`config.mk`:
```
export PLATFORM = ihp-sg13g2
export DESIGN_NAME = ram_burst_ctrl
export DESIGN_NICKNAME = d
export VERILOG_FILES = /design/src/rtl/ram_ctrl_pkg.sv /design/src/rtl/ram_burst_counter.sv /design/src/rtl/ram_burst_ctrl.sv
export SDC_FILE = /design/constraint.sdc
export NUM_CORES = 1
export LEC_CHECK = 0
export BUFFER_PORTS_ARGS = -buffer_cell sg13g2_buf_2
export CORE_MARGIN = 30
export CORE_UTILIZATION = 57
export DETAILED_ROUTE_END_ITERATION = 8
export GPL_TIMING_DRIVEN = 1
export PLACE_DENSITY = 0.95
export SYNTH_ARGS = -nofsm -noshare
export SYNTH_HDL_FRONTEND = slang
export SYNTH_SLANG_ARGS = --single-unit
export TNS_END_PERCENT = 1
```
`constraint.sdc`:
```
create_clock -name clk -period 2.6 [get_ports clk]
set_input_delay 0.13 -clock clk [delete_from_list [all_inputs] [get_ports clk]]
set_output_delay 0.13 -clock clk [all_outputs]
set_load 0.02 [all_outputs]
```
`src/rtl/ram_ctrl_pkg.sv`:
```
// Shared definitions for the burst RAM controller: state encoding and default sizes.
package ram_ctrl_pkg;

  localparam int DEF_DATA_WIDTH = 8;
  localparam int DEF_RAM_DEPTH  = 16;

  typedef enum logic [2:0] {
    ST_IDLE    = 3'd0,
    ST_WR      = 3'd1,
    ST_WR_END  = 3'd2,
    ST_RD_WAIT = 3'd3,
    ST_RD_RESP = 3'd4
  } state_t;

endpackage

```
`src/rtl/ram_burst_counter.sv`:
```
// Burst address/beat tracker: loadable word address that wraps modulo RAM_Depth,
// beat counter against the latched length, and a flag marking the final beat.
module ram_burst_counter
  import ram_ctrl_pkg::*;
#(
  parameter  int RAM_Depth = DEF_RAM_DEPTH,
  localparam int AW        = $clog2(RAM_Depth)
) (
  input  logic          clk,
  input  logic          rst,
  input  logic          load,
  input  logic [AW-1:0] load_addr,
  input  logic [AW-1:0] load_len,
  input  logic          adv,
  output logic [AW-1:0] addr,
  output logic [AW-1:0] addr_nxt,
  output logic          last
);

  logic [AW-1:0] len_q;
  logic [AW-1:0] beat_q;

  // Wrap explicitly so non-power-of-two depths also return to word 0.
  assign addr_nxt = (addr == AW'(RAM_Depth - 1)) ? '0 : addr + AW'(1);
  assign last     = (beat_q == len_q);

  // Address, length and beat registers; load wins over advance.
  always_ff @(posedge clk) begin
    if (rst) begin
      addr   <= '0;
      len_q  <= '0;
      beat_q <= '0;
    end else if (load) begin
      addr   <= load_addr;
      len_q  <= load_len;
      beat_q <= '0;
    end else if (adv) begin
      addr   <= addr_nxt;
      beat_q <= beat_q + AW'(1);
    end
  end

endmodule

```
`src/rtl/ram_burst_ctrl.sv`:
```
// Burst command front-end for a registered-read single-port RAM. Write bursts
// stream one beat per cycle; read bursts issue one strobe and return one beat
// every two cycles because the RAM output is registered.
module ram_burst_ctrl
  import ram_ctrl_pkg::*;
#(
  parameter  int Data_Width = DEF_DATA_WIDTH,
  parameter  int RAM_Depth  = DEF_RAM_DEPTH,
  localparam int AW         = $clog2(RAM_Depth)
) (
  input  logic                  clk,
  input  logic                  rst,
  input  logic                  cmd_valid,
  output logic                  cmd_ready,
  input  logic                  cmd_write,
  input  logic [AW-1:0]         cmd_addr,
  input  logic [AW-1:0]         cmd_len,
  input  logic                  wdata_valid,
  output logic                  wdata_ready,
  input  logic [Data_Width-1:0] wdata,
  output logic                  rdata_valid,
  input  logic                  rdata_ready,
  output logic [Data_Width-1:0] rdata,
  output logic                  mem_cs,
  output logic                  mem_oe,
  output logic                  mem_wr_en,
  output logic [AW-1:0]         mem_addr,
  output logic [Data_Width-1:0] mem_wdata,
  input  logic [Data_Width-1:0] mem_rdata,
  output logic                  busy
);

  state_t state, state_nxt;

  logic                  cnt_load, cnt_adv, cnt_last;
  logic [AW-1:0]         cnt_addr, cnt_addr_nxt;
  logic                  cs_nxt, oe_nxt, wr_nxt;
  logic [AW-1:0]         addr_nxt;
  logic [Data_Width-1:0] wdata_nxt;

  ram_burst_counter #(
    .RAM_Depth (RAM_Depth)
  ) u_counter (
    .clk       (clk),
    .rst       (rst),
    .load      (cnt_load),
    .load_addr (cmd_addr),
    .load_len  (cmd_len),
    .adv       (cnt_adv),
    .addr      (cnt_addr),
    .addr_nxt  (cnt_addr_nxt),
    .last      (cnt_last)
  );

  // Handshake signals are pure state decodes so they drop the cycle the state leaves.
  assign cmd_ready   = (state == ST_IDLE);
  assign wdata_ready = (state == ST_WR);
  assign rdata_valid = (state == ST_RD_RESP);
  assign rdata       = rdata_valid ? mem_rdata : '0;
  assign busy        = (state != ST_IDLE);

  // Next-state and strobe decode; strobes default low so every pulse is one cycle.
  always_comb begin
    state_nxt = state;
    cs_nxt    = 1'b0;
    oe_nxt    = 1'b0;
    wr_nxt    = 1'b0;
    addr_nxt  = mem_addr;
    wdata_nxt = mem_wdata;
    cnt_load  = 1'b0;
    cnt_adv   = 1'b0;
    case (state)
      ST_IDLE: begin
        if (cmd_valid) begin
          cnt_load = 1'b1;
          if (cmd_write) begin
            state_nxt = ST_WR;
          end else begin
            cs_nxt    = 1'b1;
            oe_nxt    = 1'b1;
            addr_nxt  = cmd_addr;
            state_nxt = ST_RD_WAIT;
          end
        end
      end
      ST_WR: begin
        if (wdata_valid) begin
          cs_nxt    = 1'b1;
          wr_nxt    = 1'b1;
          addr_nxt  = cnt_addr;
          wdata_nxt = wdata;
          cnt_adv   = 1'b1;
          if (cnt_last) state_nxt = ST_WR_END;
        end
      end
      // Lets the RAM sample the final write strobe before a new command can start.
      ST_WR_END:  state_nxt = ST_IDLE;
      ST_RD_WAIT: state_nxt = ST_RD_RESP;
      ST_RD_RESP: begin
        if (rdata_ready) begin
          if (cnt_last) begin
            state_nxt = ST_IDLE;
          end else begin
            cs_nxt    = 1'b1;
            oe_nxt    = 1'b1;
            addr_nxt  = cnt_addr_nxt;
            cnt_adv   = 1'b1;
            state_nxt = ST_RD_WAIT;
          end
        end
      end
      default: state_nxt = ST_IDLE;
    endcase
  end

  // State and registered RAM-side outputs; reset clears everything so no strobe follows it.
  always_ff @(posedge clk) begin
    if (rst) begin
      state     <= ST_IDLE;
      mem_cs    <= 1'b0;
      mem_oe    <= 1'b0;
      mem_wr_en <= 1'b0;
      mem_addr  <= '0;
      mem_wdata <= '0;
    end else begin
      state     <= state_nxt;
      mem_cs    <= cs_nxt;
      mem_oe    <= oe_nxt;
      mem_wr_en <= wr_nxt;
      mem_addr  <= addr_nxt;
      mem_wdata <= wdata_nxt;
    end
  end

endmodule

```
; After elaboration in Yosys (flattened, before gate mapping)
; Cells that the tools add are included.
[totals]
ff_bits = 30
latchBits = 0
ram_bits = 0
romBits = 0
in_bits = 30
out_inout_bits = 27
word_cells = 59
memories = 0
[classes]
add_sub_neg = 2
n_mul = 0
div = 0
n_lt_le_gt_ge = 0
n_eq_ne = 11
shift = 0
muxes = 27
n_bitwise = 1
reduce_logical = 9
[ops]
columns = cell, n
row1 = $mux W4, 8
row2 = $mux W3, 4
row3 = $pmux W3 S4, 1
row4 = $pmux W4 S3, 1
row5 = $add A4 B1 Y4 const B, 2
row6 = $mux W8, 1
row7 = $ne A2 B2 Y1 const B, 4
row8 = $mux W1, 7
row9 = $reduce_and A6 Y1, 1
row10 = $reduce_bool A3 Y1, 2
row11 = $eq A4 B4 Y1, 1
row12 = $eq A4 B4 Y1 const B, 1
row13 = $mux W2, 2
row14 = $ne A2 B1 Y1 const B, 2
row15 = $pmux W1 S2, 2
row16 = $reduce_and A4 Y1, 1
row17 = $reduce_or A2 Y1, 2
row18 = $eq A3 B1 Y1 const B, 1
row19 = $eq A3 B2 Y1 const B, 1
row20 = $eq A3 B3 Y1 const B, 1
row21 = $logic_not A3 Y1, 1
row22 = $pmux W1 S3, 1
row23 = $reduce_and A2 Y1, 1
row24 = $reduce_bool A2 Y1, 1
row25 = $not A1 Y1, 1

; Depth between registers and ports, before layout
; Gate-level depths: netlist (run 1).
[depth]
ltp_word = 6
mapped_depth = 6
ltp_nobuf = 6

; Modules after synthesis
; A second synthesis (run 1) with hierarchy kept.
[unflattened]
cells_unflattened = 199
hier_area_um2 = 3171.5
[modules_own_cells]
columns = mod, instances, cells_each, area_per_inst_um2, seq_area_each_um2
row1 = ram_burst_ctrl, 1, 129, 1950.4, 881.8
row2 = ram_burst_counter, 1, 70, 1221.1, 587.9

; Least setup slack after synthesis (run 1)
; OpenSTA, ideal clock, no wires.
[synth_path]
path_type = flip-flop to flip-flop
startpoint = register state[1]
endpoint = register mem_addr[0]
setup_ps = 122
t_arrival_ps = 995
required_ps = 2478
slack_ps = 1483
path_stages_with_launch = 6
path_buffers = 0
synth_period_minus_slack_ps = 1117
cell_sequence = dfrbpq_1 -> nor3_2 -> nand2_2 -> nor2_1 -> or3_2 -> mux2_1
[synth_via]
elab_chain_len = 3
word_cells_on_any_way = 11
classes_between = 7 x eq/ne / 1 x mux / 3 x reduce/logical
[synth_rtl]
columns = item, line
row1 = "start, declared", ram_burst_ctrl.sv:33  ; state_t state, state_nxt;
row2 = "start signal, assigned", ram_burst_ctrl.sv:126  ; state <= state_nxt;
row3 = $logic_not A3 Y1 *, -
row4 = named net cmd_ready, ram_burst_ctrl.sv:14  ; output logic cmd_ready,
row5 = $ne A2 B2 Y1 (no source line) / $reduce_bool A3 Y1 (equally long branches), -
row6 = $reduce_and A6 Y1 (no source line), -
row7 = "end signal, assigned", ram_burst_ctrl.sv:130  ; mem_addr <= addr_nxt;
row8 = "end, declared", ram_burst_ctrl.sv:27  ; output logic [AW-1:0] mem_addr,
; Mark *: on every way through the listed nets, which the timed path passes. The rest lies on a longest branch.
; A chain may end at the register's enable or synchronous reset.

; Final worst setup path (run 1)
[layout_path]
startpoint = register state[0]
endpoint = output port rdata[0]
[layout_via]
elab_chain_len = 2
[layout_rtl]
columns = item, line
row1 = $eq A3 B3 Y1, ram_burst_ctrl.sv:58  ; assign rdata_valid = (state == ST_RD_RESP);
row2 = $mux W8, ram_burst_ctrl.sv:59  ; assign rdata = rdata_valid ? mem_rdata : '0;
row3 = "end, declared", ram_burst_ctrl.sv:23  ; output logic [Data_Width-1:0] rdata,
; No other way between the ends.

==> results of run 1 <==
kinds of logic (layout without fill, tap and decap cells):
family	Yosys count	count (layout)	synth area share [%]
AO/OA/AOI/OAI	52	52	16.9
XOR/XNOR	5	5	2.31
buffers and inverters	20	88	4.32
flip-flops	30	30	46.7
multiplexers	3	3	1.73
other	1	30	0.231
AND/OR/NAND/NOR	101	101	27.8
area by class of cell:
cell class / instances / share of cell area, %
clock buffer: 9 / 3.26
inverter: 10 / 1.36
tie: 30 / 5.43
multi-input combinational: 161 / 38.3
clock inverter: 2 / 0.272
timing repair buffer: 67 / 14.7
sequential: 30 / 36.7
routing by layer:
layer   vias to the layer above  share of wire, %
Metal1                      914                 -
Metal2                      781                58
Metal4                        0               4.4
Metal5                        -                 0
Metal3                       66                37
power by group:
part,internal (uW),switching (uW),total [uW]
registers,675,21.9,697
logic,91.1,139,230
clock network,129,114,242
total,894,275,1170
path summary, 6_finish.rpt:
kind             endpoint          from  slack [ns]
min reg2reg  mem_wdata[4]  mem_wdata[4]        0.30
max              rdata[0]      state[0]        0.95
min          mem_wdata[1]      wdata[1]        0.08
max reg2reg   mem_addr[1]      state[0]        1.13
registers in the layout, indices dropped and copies added (netlist names):
name	cells
mem_oe	1
state	3
mem_wdata	8
mem_cs	1
u_counter.beat_q	4
u_counter.len_q	4
mem_addr	4
u_counter.addr	4
mem_wr_en	1
critical path: cells and delay by family, from the launching register on:
| family | cells | cell delay, ns |
|---|---|---|
| buffers and inverters | 4 | 0.58 |
| flip-flops | 1 | 0.23 |
| AND/OR/NAND/NOR | 3 | 0.47 |
layout by cell type (no fill, tap or decap):
| master | instances |
|---|---|
| a21o_1 | 1 |
| a21oi_1 | 29 |
| a21oi_2 | 1 |
| a221oi_1 | 9 |
| a22oi_1 | 2 |
| and2_1 | 10 |
| and2_2 | 1 |
| buf_1 | 11 |
| buf_2 | 56 |
| buf_4 | 9 |
| dfrbpq_1 | 30 |
| inv_1 | 12 |
| mux2_1 | 3 |
| nand2_1 | 32 |
| nand2_2 | 1 |
| nand2b_1 | 8 |
| nand3_1 | 3 |
| nand4_1 | 1 |
| nor2_1 | 16 |
| nor2_2 | 1 |
| nor2b_1 | 2 |
| nor3_1 | 12 |
| nor3_2 | 2 |
| nor4_1 | 3 |
| o21ai_1 | 10 |
| or2_1 | 5 |
| or3_1 | 2 |
| or3_2 | 2 |
| tiehi | 30 |
| xnor2_1 | 5 |
per-stage QoR:
step / utilization (%) / instance area [sq um] / power (uW)
finish: 75.5 / 4010 / 1170
global placement: 72.8 / 3860 / 922
floorplan: - / 3360 / 851
CTS: 75.5 / 4010 / 1170
global route: 75.5 / 4010 / 1210
detailed placement: 72.8 / 3860 / 930
==> results_dict.tcl, run 1 <==
set metrics [dict create \
    seq_area_sq_um 1470 \
    fin_crit_sh_pct 63.3 \
    hold_class "in -> reg" \
    critPathCaptureType "output port" \
    grt-busiest-layer "Metal2" \
    cts_root_buf "buf_4" \
    nNetsFinal 339 \
    design.die.area_sq_um 18000 \
    worstPathMaxFanout 8 \
    metal3_usage_pct 7.88 \
    crit_chain "buf_1 > nand2b_1 > nand2b_1 > inv_1 > buf_1 > and2_1 > buf_2" \
    synth_top_cell_by_area "dfrbpq_1" \
    grt_max_degree 9 \
    clk_pin_slew_ns 0.04 \
    syn-instance-count 212 \
    startpoint_type "flop" \
    ys_top_cells_by_area "dfrbpq_1, a21oi_1, nand2_1" \
    ff2ff_path_depth 6 \
    synth_warnings 1 \
    synth_area_sq_um 3150 \
    report.final.slew_viol_count 0 \
    cap_viol_max_count 0 \
    clkLatencyLatePin_ns 0.22 \
    ys_ff_latch 30 \
    cp.arrival_ns 1.52 \
    yosysMostFrequentCell "nand2_1" \
    cp.required_ns 2.47 \
    finClkSkew_ns 0.00697 \
    clk_path_buf_depth 2 \
    worstMarginPinSlew_ns 0.270 \
    grtUsagemetal4_pct 0 \
    status "finished, final reports clean" \
    ys_seq_area_share_pct 46.7 \
    num_vias 1761 \
    drc 0 \
    htree_levels 3 \
    cts_resized 0 \
    overflow 0 \
    preCtsSetupSlack_ns 1.19 \
    grt_use_total_pct 5.81 \
    finalNonFillerCells 309 \
    initial_core_util_pct 59.3 \
    die_y_um 134 \
    fillers 259 \
    dpl.cell_count 298 \
    cts-hold-fix-buffers 0 \
    period_minus_slack_ns 1.65 \
    route.metal3.wl_um 2820 \
    post_drt_wl_per_cell_um 24.6 \
    setup_viol 0 \
    post_synth_num_cell_types 30 \
    antenna_cells 0 \
    drtPass1Iterations 4 \
    synthFlopType "dfrbpq_1" \
    core_sq_um 5310 \
    fmax_mhz 607 \
    synth_top_area_share_pct 46.7 \
    relSlewSlack_pct 89.2 \
    final-hold-violation-count 0 \
    min_path_cells 3 \
    grt_pass1_wl_um 11400 \
    antenna_found_initial 0 \
    syn_avg_cell_area_sq_um 14.8 \
    rsz0062_at_grt "false" \
    dpl.hpwl_um 6180 \
    ir_worst_vdd_mv 2.15 \
    grt_pass1_vias 1731 \
    cts_sinks 30 \
    cts_tree "built" \
    rows 19 \
    drive_gt1_share_pct 23.6 \
    dr.first_iter.drc_count 170 \
    drv_fanout 0 \
    tap_cells 0 \
    drt_wl_total_um 7600 \
    port_buffers 56 \
    p_leak_uw 0.101 \
    wl_metal2_um 4450 \
    viasPerCell 5.70 \
    crit_path_max_incr_delay_ns 0.23 \
    fp.dieW_um 134 \
    p_per_area_nw_per_um2 292 \
    multi_input_area_sq_um 1530 \
    place_congestion 0.488 \
    area_growth_pct 27.3 \
    numCtsBuffers 9 \
    hold-worst-slack_ns 0.0797 \
    wl_metal4_um 338 \
    io-pin-count 57 \
    synth_common_cells "nand2_1, dfrbpq_1, a21oi_1" \
    grt_use_metal2_pct 16.4 \
    drt.antenna.violating_nets 0 \
    crit_type "reg -> out" \
    tns_ns 0 \
    setup_slack_ns 0.953 \
    crit_path_top_delay_cell "dfrbpq_1" \
    cts_setup_buffers 0 \
]
Power figures use the tool's default switching activity.
==> inputs of run 2 (changes only) <==
- CORE_UTILIZATION: 57 -> 53
- PLACE_DENSITY: 0.95 -> 0.9
- clock period: 2.6 -> 1.7 ns (I/O delays scaled with it)
==> run 2 against run 1 <==
Net effect: global-route usage fell by 0.38 points; critical path depth did not move; clock skew barely moved; flip-flop and latch count is the same; count of clock-buffer cells in the layout unchanged; worst setup slack got worse by 0.77 ns; highest routed layer unchanged; combinational power grew 53%; worst hold slack got worse by 0.043 ns; die area rose by 4.1%; critical endpoint is now rdata[5]; critical path type unchanged; cell count unchanged; largest cell class unchanged; non-clock buffer count stayed put.
==> results_dict.tcl, run 2 (same netlist as run 1, synthesis figures left out) <==
set metrics [dict create \
    cts_root_buf "buf_4" \
    overflow 0 \
    post_drt_wl_per_cell_um 24.2 \
    nNetsFinal 339 \
    crit_chain "buf_1 > nand2b_1 > nand2b_2 > inv_1 > buf_1 > and2_1 > buf_2" \
    core_sq_um 5810 \
    grt_pass1_vias 1679 \
    clk_pin_slew_ns 0.04 \
    antenna_found_initial 0 \
    design_area_sq_um 4010 \
    design.die.area_sq_um 18800 \
    route.metal3.wl_um 2740 \
    status "finished, final reports clean" \
    path_common_cell "buf_1" \
    final_cell_mix "buf_2, nand2_1, dfrbpq_1, tiehi, a21oi_1" \
    setup_slack_ns 0.181 \
    wl_metal2_um 4420 \
    drv_fanout 0 \
    ir_worst_vdd_mv 5.02 \
    cp.arrival_ns 1.43 \
    viasPerCell 5.64 \
    dr.first_iter.drc_count 155 \
    relSlewSlack_pct 90.8 \
    cap_viol_max_count 0 \
    p_per_area_nw_per_um2 446 \
    fp.dieW_um 137 \
    top_register "mem_wdata" \
    critPathCaptureType "output port" \
    placed_area_sq_um 3870 \
    path_buf_inv 4 \
    utilization_pct 69.1 \
    report.final.slew_viol_count 0 \
    p_leak_uw 0.128 \
    cts-hold-fix-buffers 0 \
    crit_path_max_incr_delay_ns 0.25 \
    place_congestion 0.491 \
    wl_metal4_um 310 \
    grt_pass1_wl_um 11300 \
    hold_class "in -> reg" \
    crit_type "reg -> out" \
    port_buffers 56 \
    rows 20 \
    grt_max_degree 9 \
    drt.antenna.violating_nets 0 \
    tns_ns 0 \
    grt_use_total_pct 5.43 \
    cts_sinks 30 \
    fmax_mhz 658 \
    crit_family "buffers and inverters" \
    tap_cells 0 \
    setup_viol 0 \
    drtPass1Iterations 4 \
    cts_tree "built" \
    finClkSkew_ns 0.00663 \
    largest_reg_flops 8 \
    final-hold-violation-count 0 \
    layout_commonest_cell "buf_2" \
    num_vias 1742 \
    drive_gt1_share_pct 24.3 \
    crit_path_top_delay_cell "dfrbpq_1" \
    clk_path_buf_depth 2 \
    period_minus_slack_ns 1.52 \
    clkLatencyLatePin_ns 0.22 \
    cp.required_ns 1.62 \
    io-pin-count 57 \
    preCtsSetupSlack_ns 0.279 \
    initial_core_util_pct 54.2 \
    drc 0 \
    worstMarginPinSlew_ns 0.230 \
    drt_wl_total_um 7480 \
    antenna_cells 0 \
    worstPathMaxFanout 8 \
    rsz0062_at_grt "false" \
    area_growth_pct 27.5 \
    dpl.hpwl_um 6140 \
    hold-worst-slack_ns 0.0371 \
    htree_levels 3 \
    startpoint_type "flop" \
    fin_crit_sh_pct 89.3 \
    numCtsBuffers 9 \
    die_y_um 137 \
]
==> run 2: final timing paths <==
path	startpoint	endpoint	slack [ns]	cells after the start
min	wdata[0]	mem_wdata[0]	0.04	3
min reg2reg	mem_wdata[7]	mem_wdata[7]	0.30	2
max reg2reg	state[2]	mem_addr[1]	0.24	6
max	state[2]	rdata[5]	0.18	7
==> run 2: layout make-up <==
type / instances / area (sq um)
fillers: 312 / 1790
multi-input cells: 161 / 1540
flip-flops and latches: 30 / 1470
repair buffers: 67 / 590
tie cells: 30 / 218
clock buffers: 9 / 131
inverters: 10 / 54.4
clock inverters: 2 / 10.9
==> run 2: tightest hold or removal path: cells and delay by family <==
kind / cells / cell delay, ns
AOI/OAI and AO/OA: 1 / 0.05
and+or+nand+nor: 1 / 0.03
buffers and inverters: 1 / 0.06
==> run 2: through the flow <==
step                power (uW)  instances
floorplan                 1300        241
global placement          1410        298
detailed placement        1420        298
CTS                       1800        309
global route              1870        309
finish                    1790        309
==> run 2: layer usage <==
| layer | global-route usage (%) | vias to the layer above | part of all wire (%) |
|---|---|---|---|
| Metal4 | 0 | 0 | 4.1 |
| Metal1 | - | 916 | - |
| Metal5 | 0 | - | 0 |
| Metal3 | 7.40 | 54 | 37 |
| Metal2 | 15.3 | 772 | 59 |
==> run 2: where the power goes <==
| group | total, uW | switching (uW) | internal, uW |
|---|---|---|---|
| sequential | 1060 | 32.6 | 1030 |
| combinational | 352 | 212 | 141 |
| clock | 374 | 177 | 197 |
| total | 1790 | 421 | 1370 |
==> run 2: what timing repair did <==
| action | in CTS | in global routing |
|---|---|---|
| setup endpoints to repair | 0 | 8 |
| gates resized for setup | 0 | 1 |
| endpoints found under the hold margin | 0 | 0 |
| setup buffers | 0 | 0 |
==> inputs of run 3 (changes only) <==
- PLACE_DENSITY: 0.9 -> 0.82
==> run 3 against run 2 <==
Net effect: global-route usage fell by 0.13 points; clock skew decreased by 0.0014 ns; register-to-register slack improved by 0.02 ns; die area did not move; wire length decreased by 2.5%; flip-flop and latch count unchanged; cell count unchanged; worst hold slack worse by 0.0018 ns; sequential power about the same; via count down 2.0%; cell area unchanged; critical path depth did not move; critical path type unchanged.
==> results_dict.tcl, run 3 (same netlist as run 1, synthesis figures left out) <==
set metrics [dict create \
    pwr-share-clk_pct 20.4 \
    grt_use_total_pct 5.30 \
    io-pin-count 57 \
    num_vias 1707 \
    port_buffers 56 \
    cts_setup_buffers 0 \
    layout_commonest_cell "buf_2" \
    die_y_um 137 \
    top_register "mem_wdata" \
    crit_type "reg -> out" \
    fin_crit_sh_pct 89.9 \
    holdPathEnd "mem_wdata[4]" \
    largest_reg_flops 8 \
    drv_fanout 0 \
    worstMarginPinSlew_ns 0.214 \
    numCtsBuffers 9 \
    rsz0062_at_grt "false" \
    critPathCaptureType "output port" \
    clkLatencyLatePin_ns 0.22 \
    grt_pass1_vias 1674 \
    drtPass1Iterations 4 \
    clk_pin_slew_ns 0.04 \
    p_leak_uw 0.130 \
    dpl.hpwl_um 5970 \
    multi_input_area_sq_um 1540 \
    fmax_mhz 654 \
    relSlewSlack_pct 91.5 \
    worstPathMaxFanout 8 \
    clk_path_buf_depth 2 \
    design_area_sq_um 4010 \
    final-hold-violation-count 0 \
    htree_levels 3 \
    dr.first_iter.drc_count 186 \
    cts_sinks 30 \
    design.die.area_sq_um 18800 \
    initial_core_util_pct 54.2 \
    antenna_cells 0 \
    core_sq_um 5810 \
    drive_gt1_share_pct 24.3 \
    drt_wl_total_um 7290 \
    fp.dieW_um 137 \
    finClkSkew_ns 0.00525 \
    cp.arrival_ns 1.44 \
    cts-hold-fix-buffers 0 \
    utilization_pct 69.1 \
    r2r_slack_ns 0.26 \
    cts_root_buf "buf_4" \
    grt_max_degree 9 \
    r2r_end "mem_addr[1]" \
    period_minus_slack_ns 1.53 \
    hp-start "wdata[4]" \
    hold_class "in -> reg" \
    tap_cells 0 \
    startpoint_type "flop" \
    area_growth_pct 27.5 \
    status "finished, final reports clean" \
    report.final.slew_viol_count 0 \
    preCtsSetupSlack_ns 0.278 \
    place_congestion 0.483 \
    final_cell_mix "buf_2, nand2_1, dfrbpq_1, tiehi, a21oi_1" \
    switching_share_pct 22.9 \
    seqPwrFrac_pct 59.9 \
    setup_viol 0 \
    cap_viol_max_count 0 \
    post_drt_wl_per_cell_um 23.6 \
    grt_pass1_wl_um 11100 \
    ff2ff_path_depth 6 \
    p_per_area_nw_per_um2 443 \
    placed_area_sq_um 3870 \
    drc 0 \
    seq_area_sq_um 1470 \
    nNetsFinal 339 \
    setup_slack_ns 0.171 \
    r2r-start "state[2]" \
    power_frac_comb_pct 19.7 \
    drt.antenna.violating_nets 0 \
    hold-worst-slack_ns 0.0353 \
    antenna_found_initial 0 \
    net-switching-power_uw 407 \
    p_int_uw 1370 \
    viasPerCell 5.52 \
    fillers 297 \
    rows 20 \
    cts_tree "built" \
    overflow 0 \
    min_path_cells 3 \
    tns_ns 0 \
    cp.required_ns 1.62 \
    ir_worst_vdd_mv 2.96 \
]
## run 3: cell counts in the layout (fill, tap and decap cells not counted)
Identical to the previous run, type by type.
## run 3: how the worst max path moves through the flow
stage / start / end / slack (ns) / depth (start not counted)
after floorplan: state[1] / mem_addr[0] / 0.58 / 5
after global placement: state[2] / mem_addr[1] / 0.30 / 6
after detailed placement: state[2] / mem_addr[1] / 0.28 / 6
after CTS: state[2] / rdata[7] / 0.12 / 7
after global routing: state[2] / rdata[2] / 0.05 / 7
final: state[2] / rdata[7] / 0.17 / 7
## run 3: layout make-up
| type | instances | share of cell area, % |
|---|---|---|
| clock inverters | 2 | 0.271 |
| repair buffers | 67 | 14.7 |
| multi-input cells | 161 | 38.4 |
| clock buffers | 9 | 3.25 |
| flip-flops and latches | 30 | 36.6 |
| tie cells | 30 | 5.42 |
| inverters | 10 | 1.36 |
## run 3: per-layer routing
| metal | global-route usage, % | vias to the layer above | wire length, um |
|---|---|---|---|
| Metal1 | - | 915 | - |
| Metal2 | 15.6 | 752 | 4440 |
| Metal3 | 6.64 | 40 | 2570 |
| Metal4 | 0 | 0 | 279 |
| Metal5 | 0 | - | 0 |
## run 3: repair_timing
action                     4_1_cts  5_1_grt
setup endpoints to repair        0        3
resized for setup                0        1
hold endpoints to repair         0        0
## run 3: power by group through the flow
stage               sequential (uW)  combinational (uW)  clock [uW]
finish                         1060                 349         363
global route                   1070                 388         402
CTS                            1060                 350         373
detailed placement             1070                 348           0
global placement               1070                 342           0
floorplan                      1080                 218           0
## run 3: critical path, cell delays in order, from the launching register on
cell,delay [ns]
dfrbpq_1,0.25
buf_1,0.17
nand2b_1,0.13
nand2b_2,0.18
inv_1,0.11
buf_1,0.16
and2_1,0.12
buf_2,0.10
## run 3: per-stage QoR
step | std cells | power [uW]
3_3_place_gp | 298 | 1420
3_5_place_dp | 298 | 1420
4_1_cts | 309 | 1790
6_report | 309 | 1780
5_1_grt | 309 | 1860
2_1_floorplan | 241 | 1300
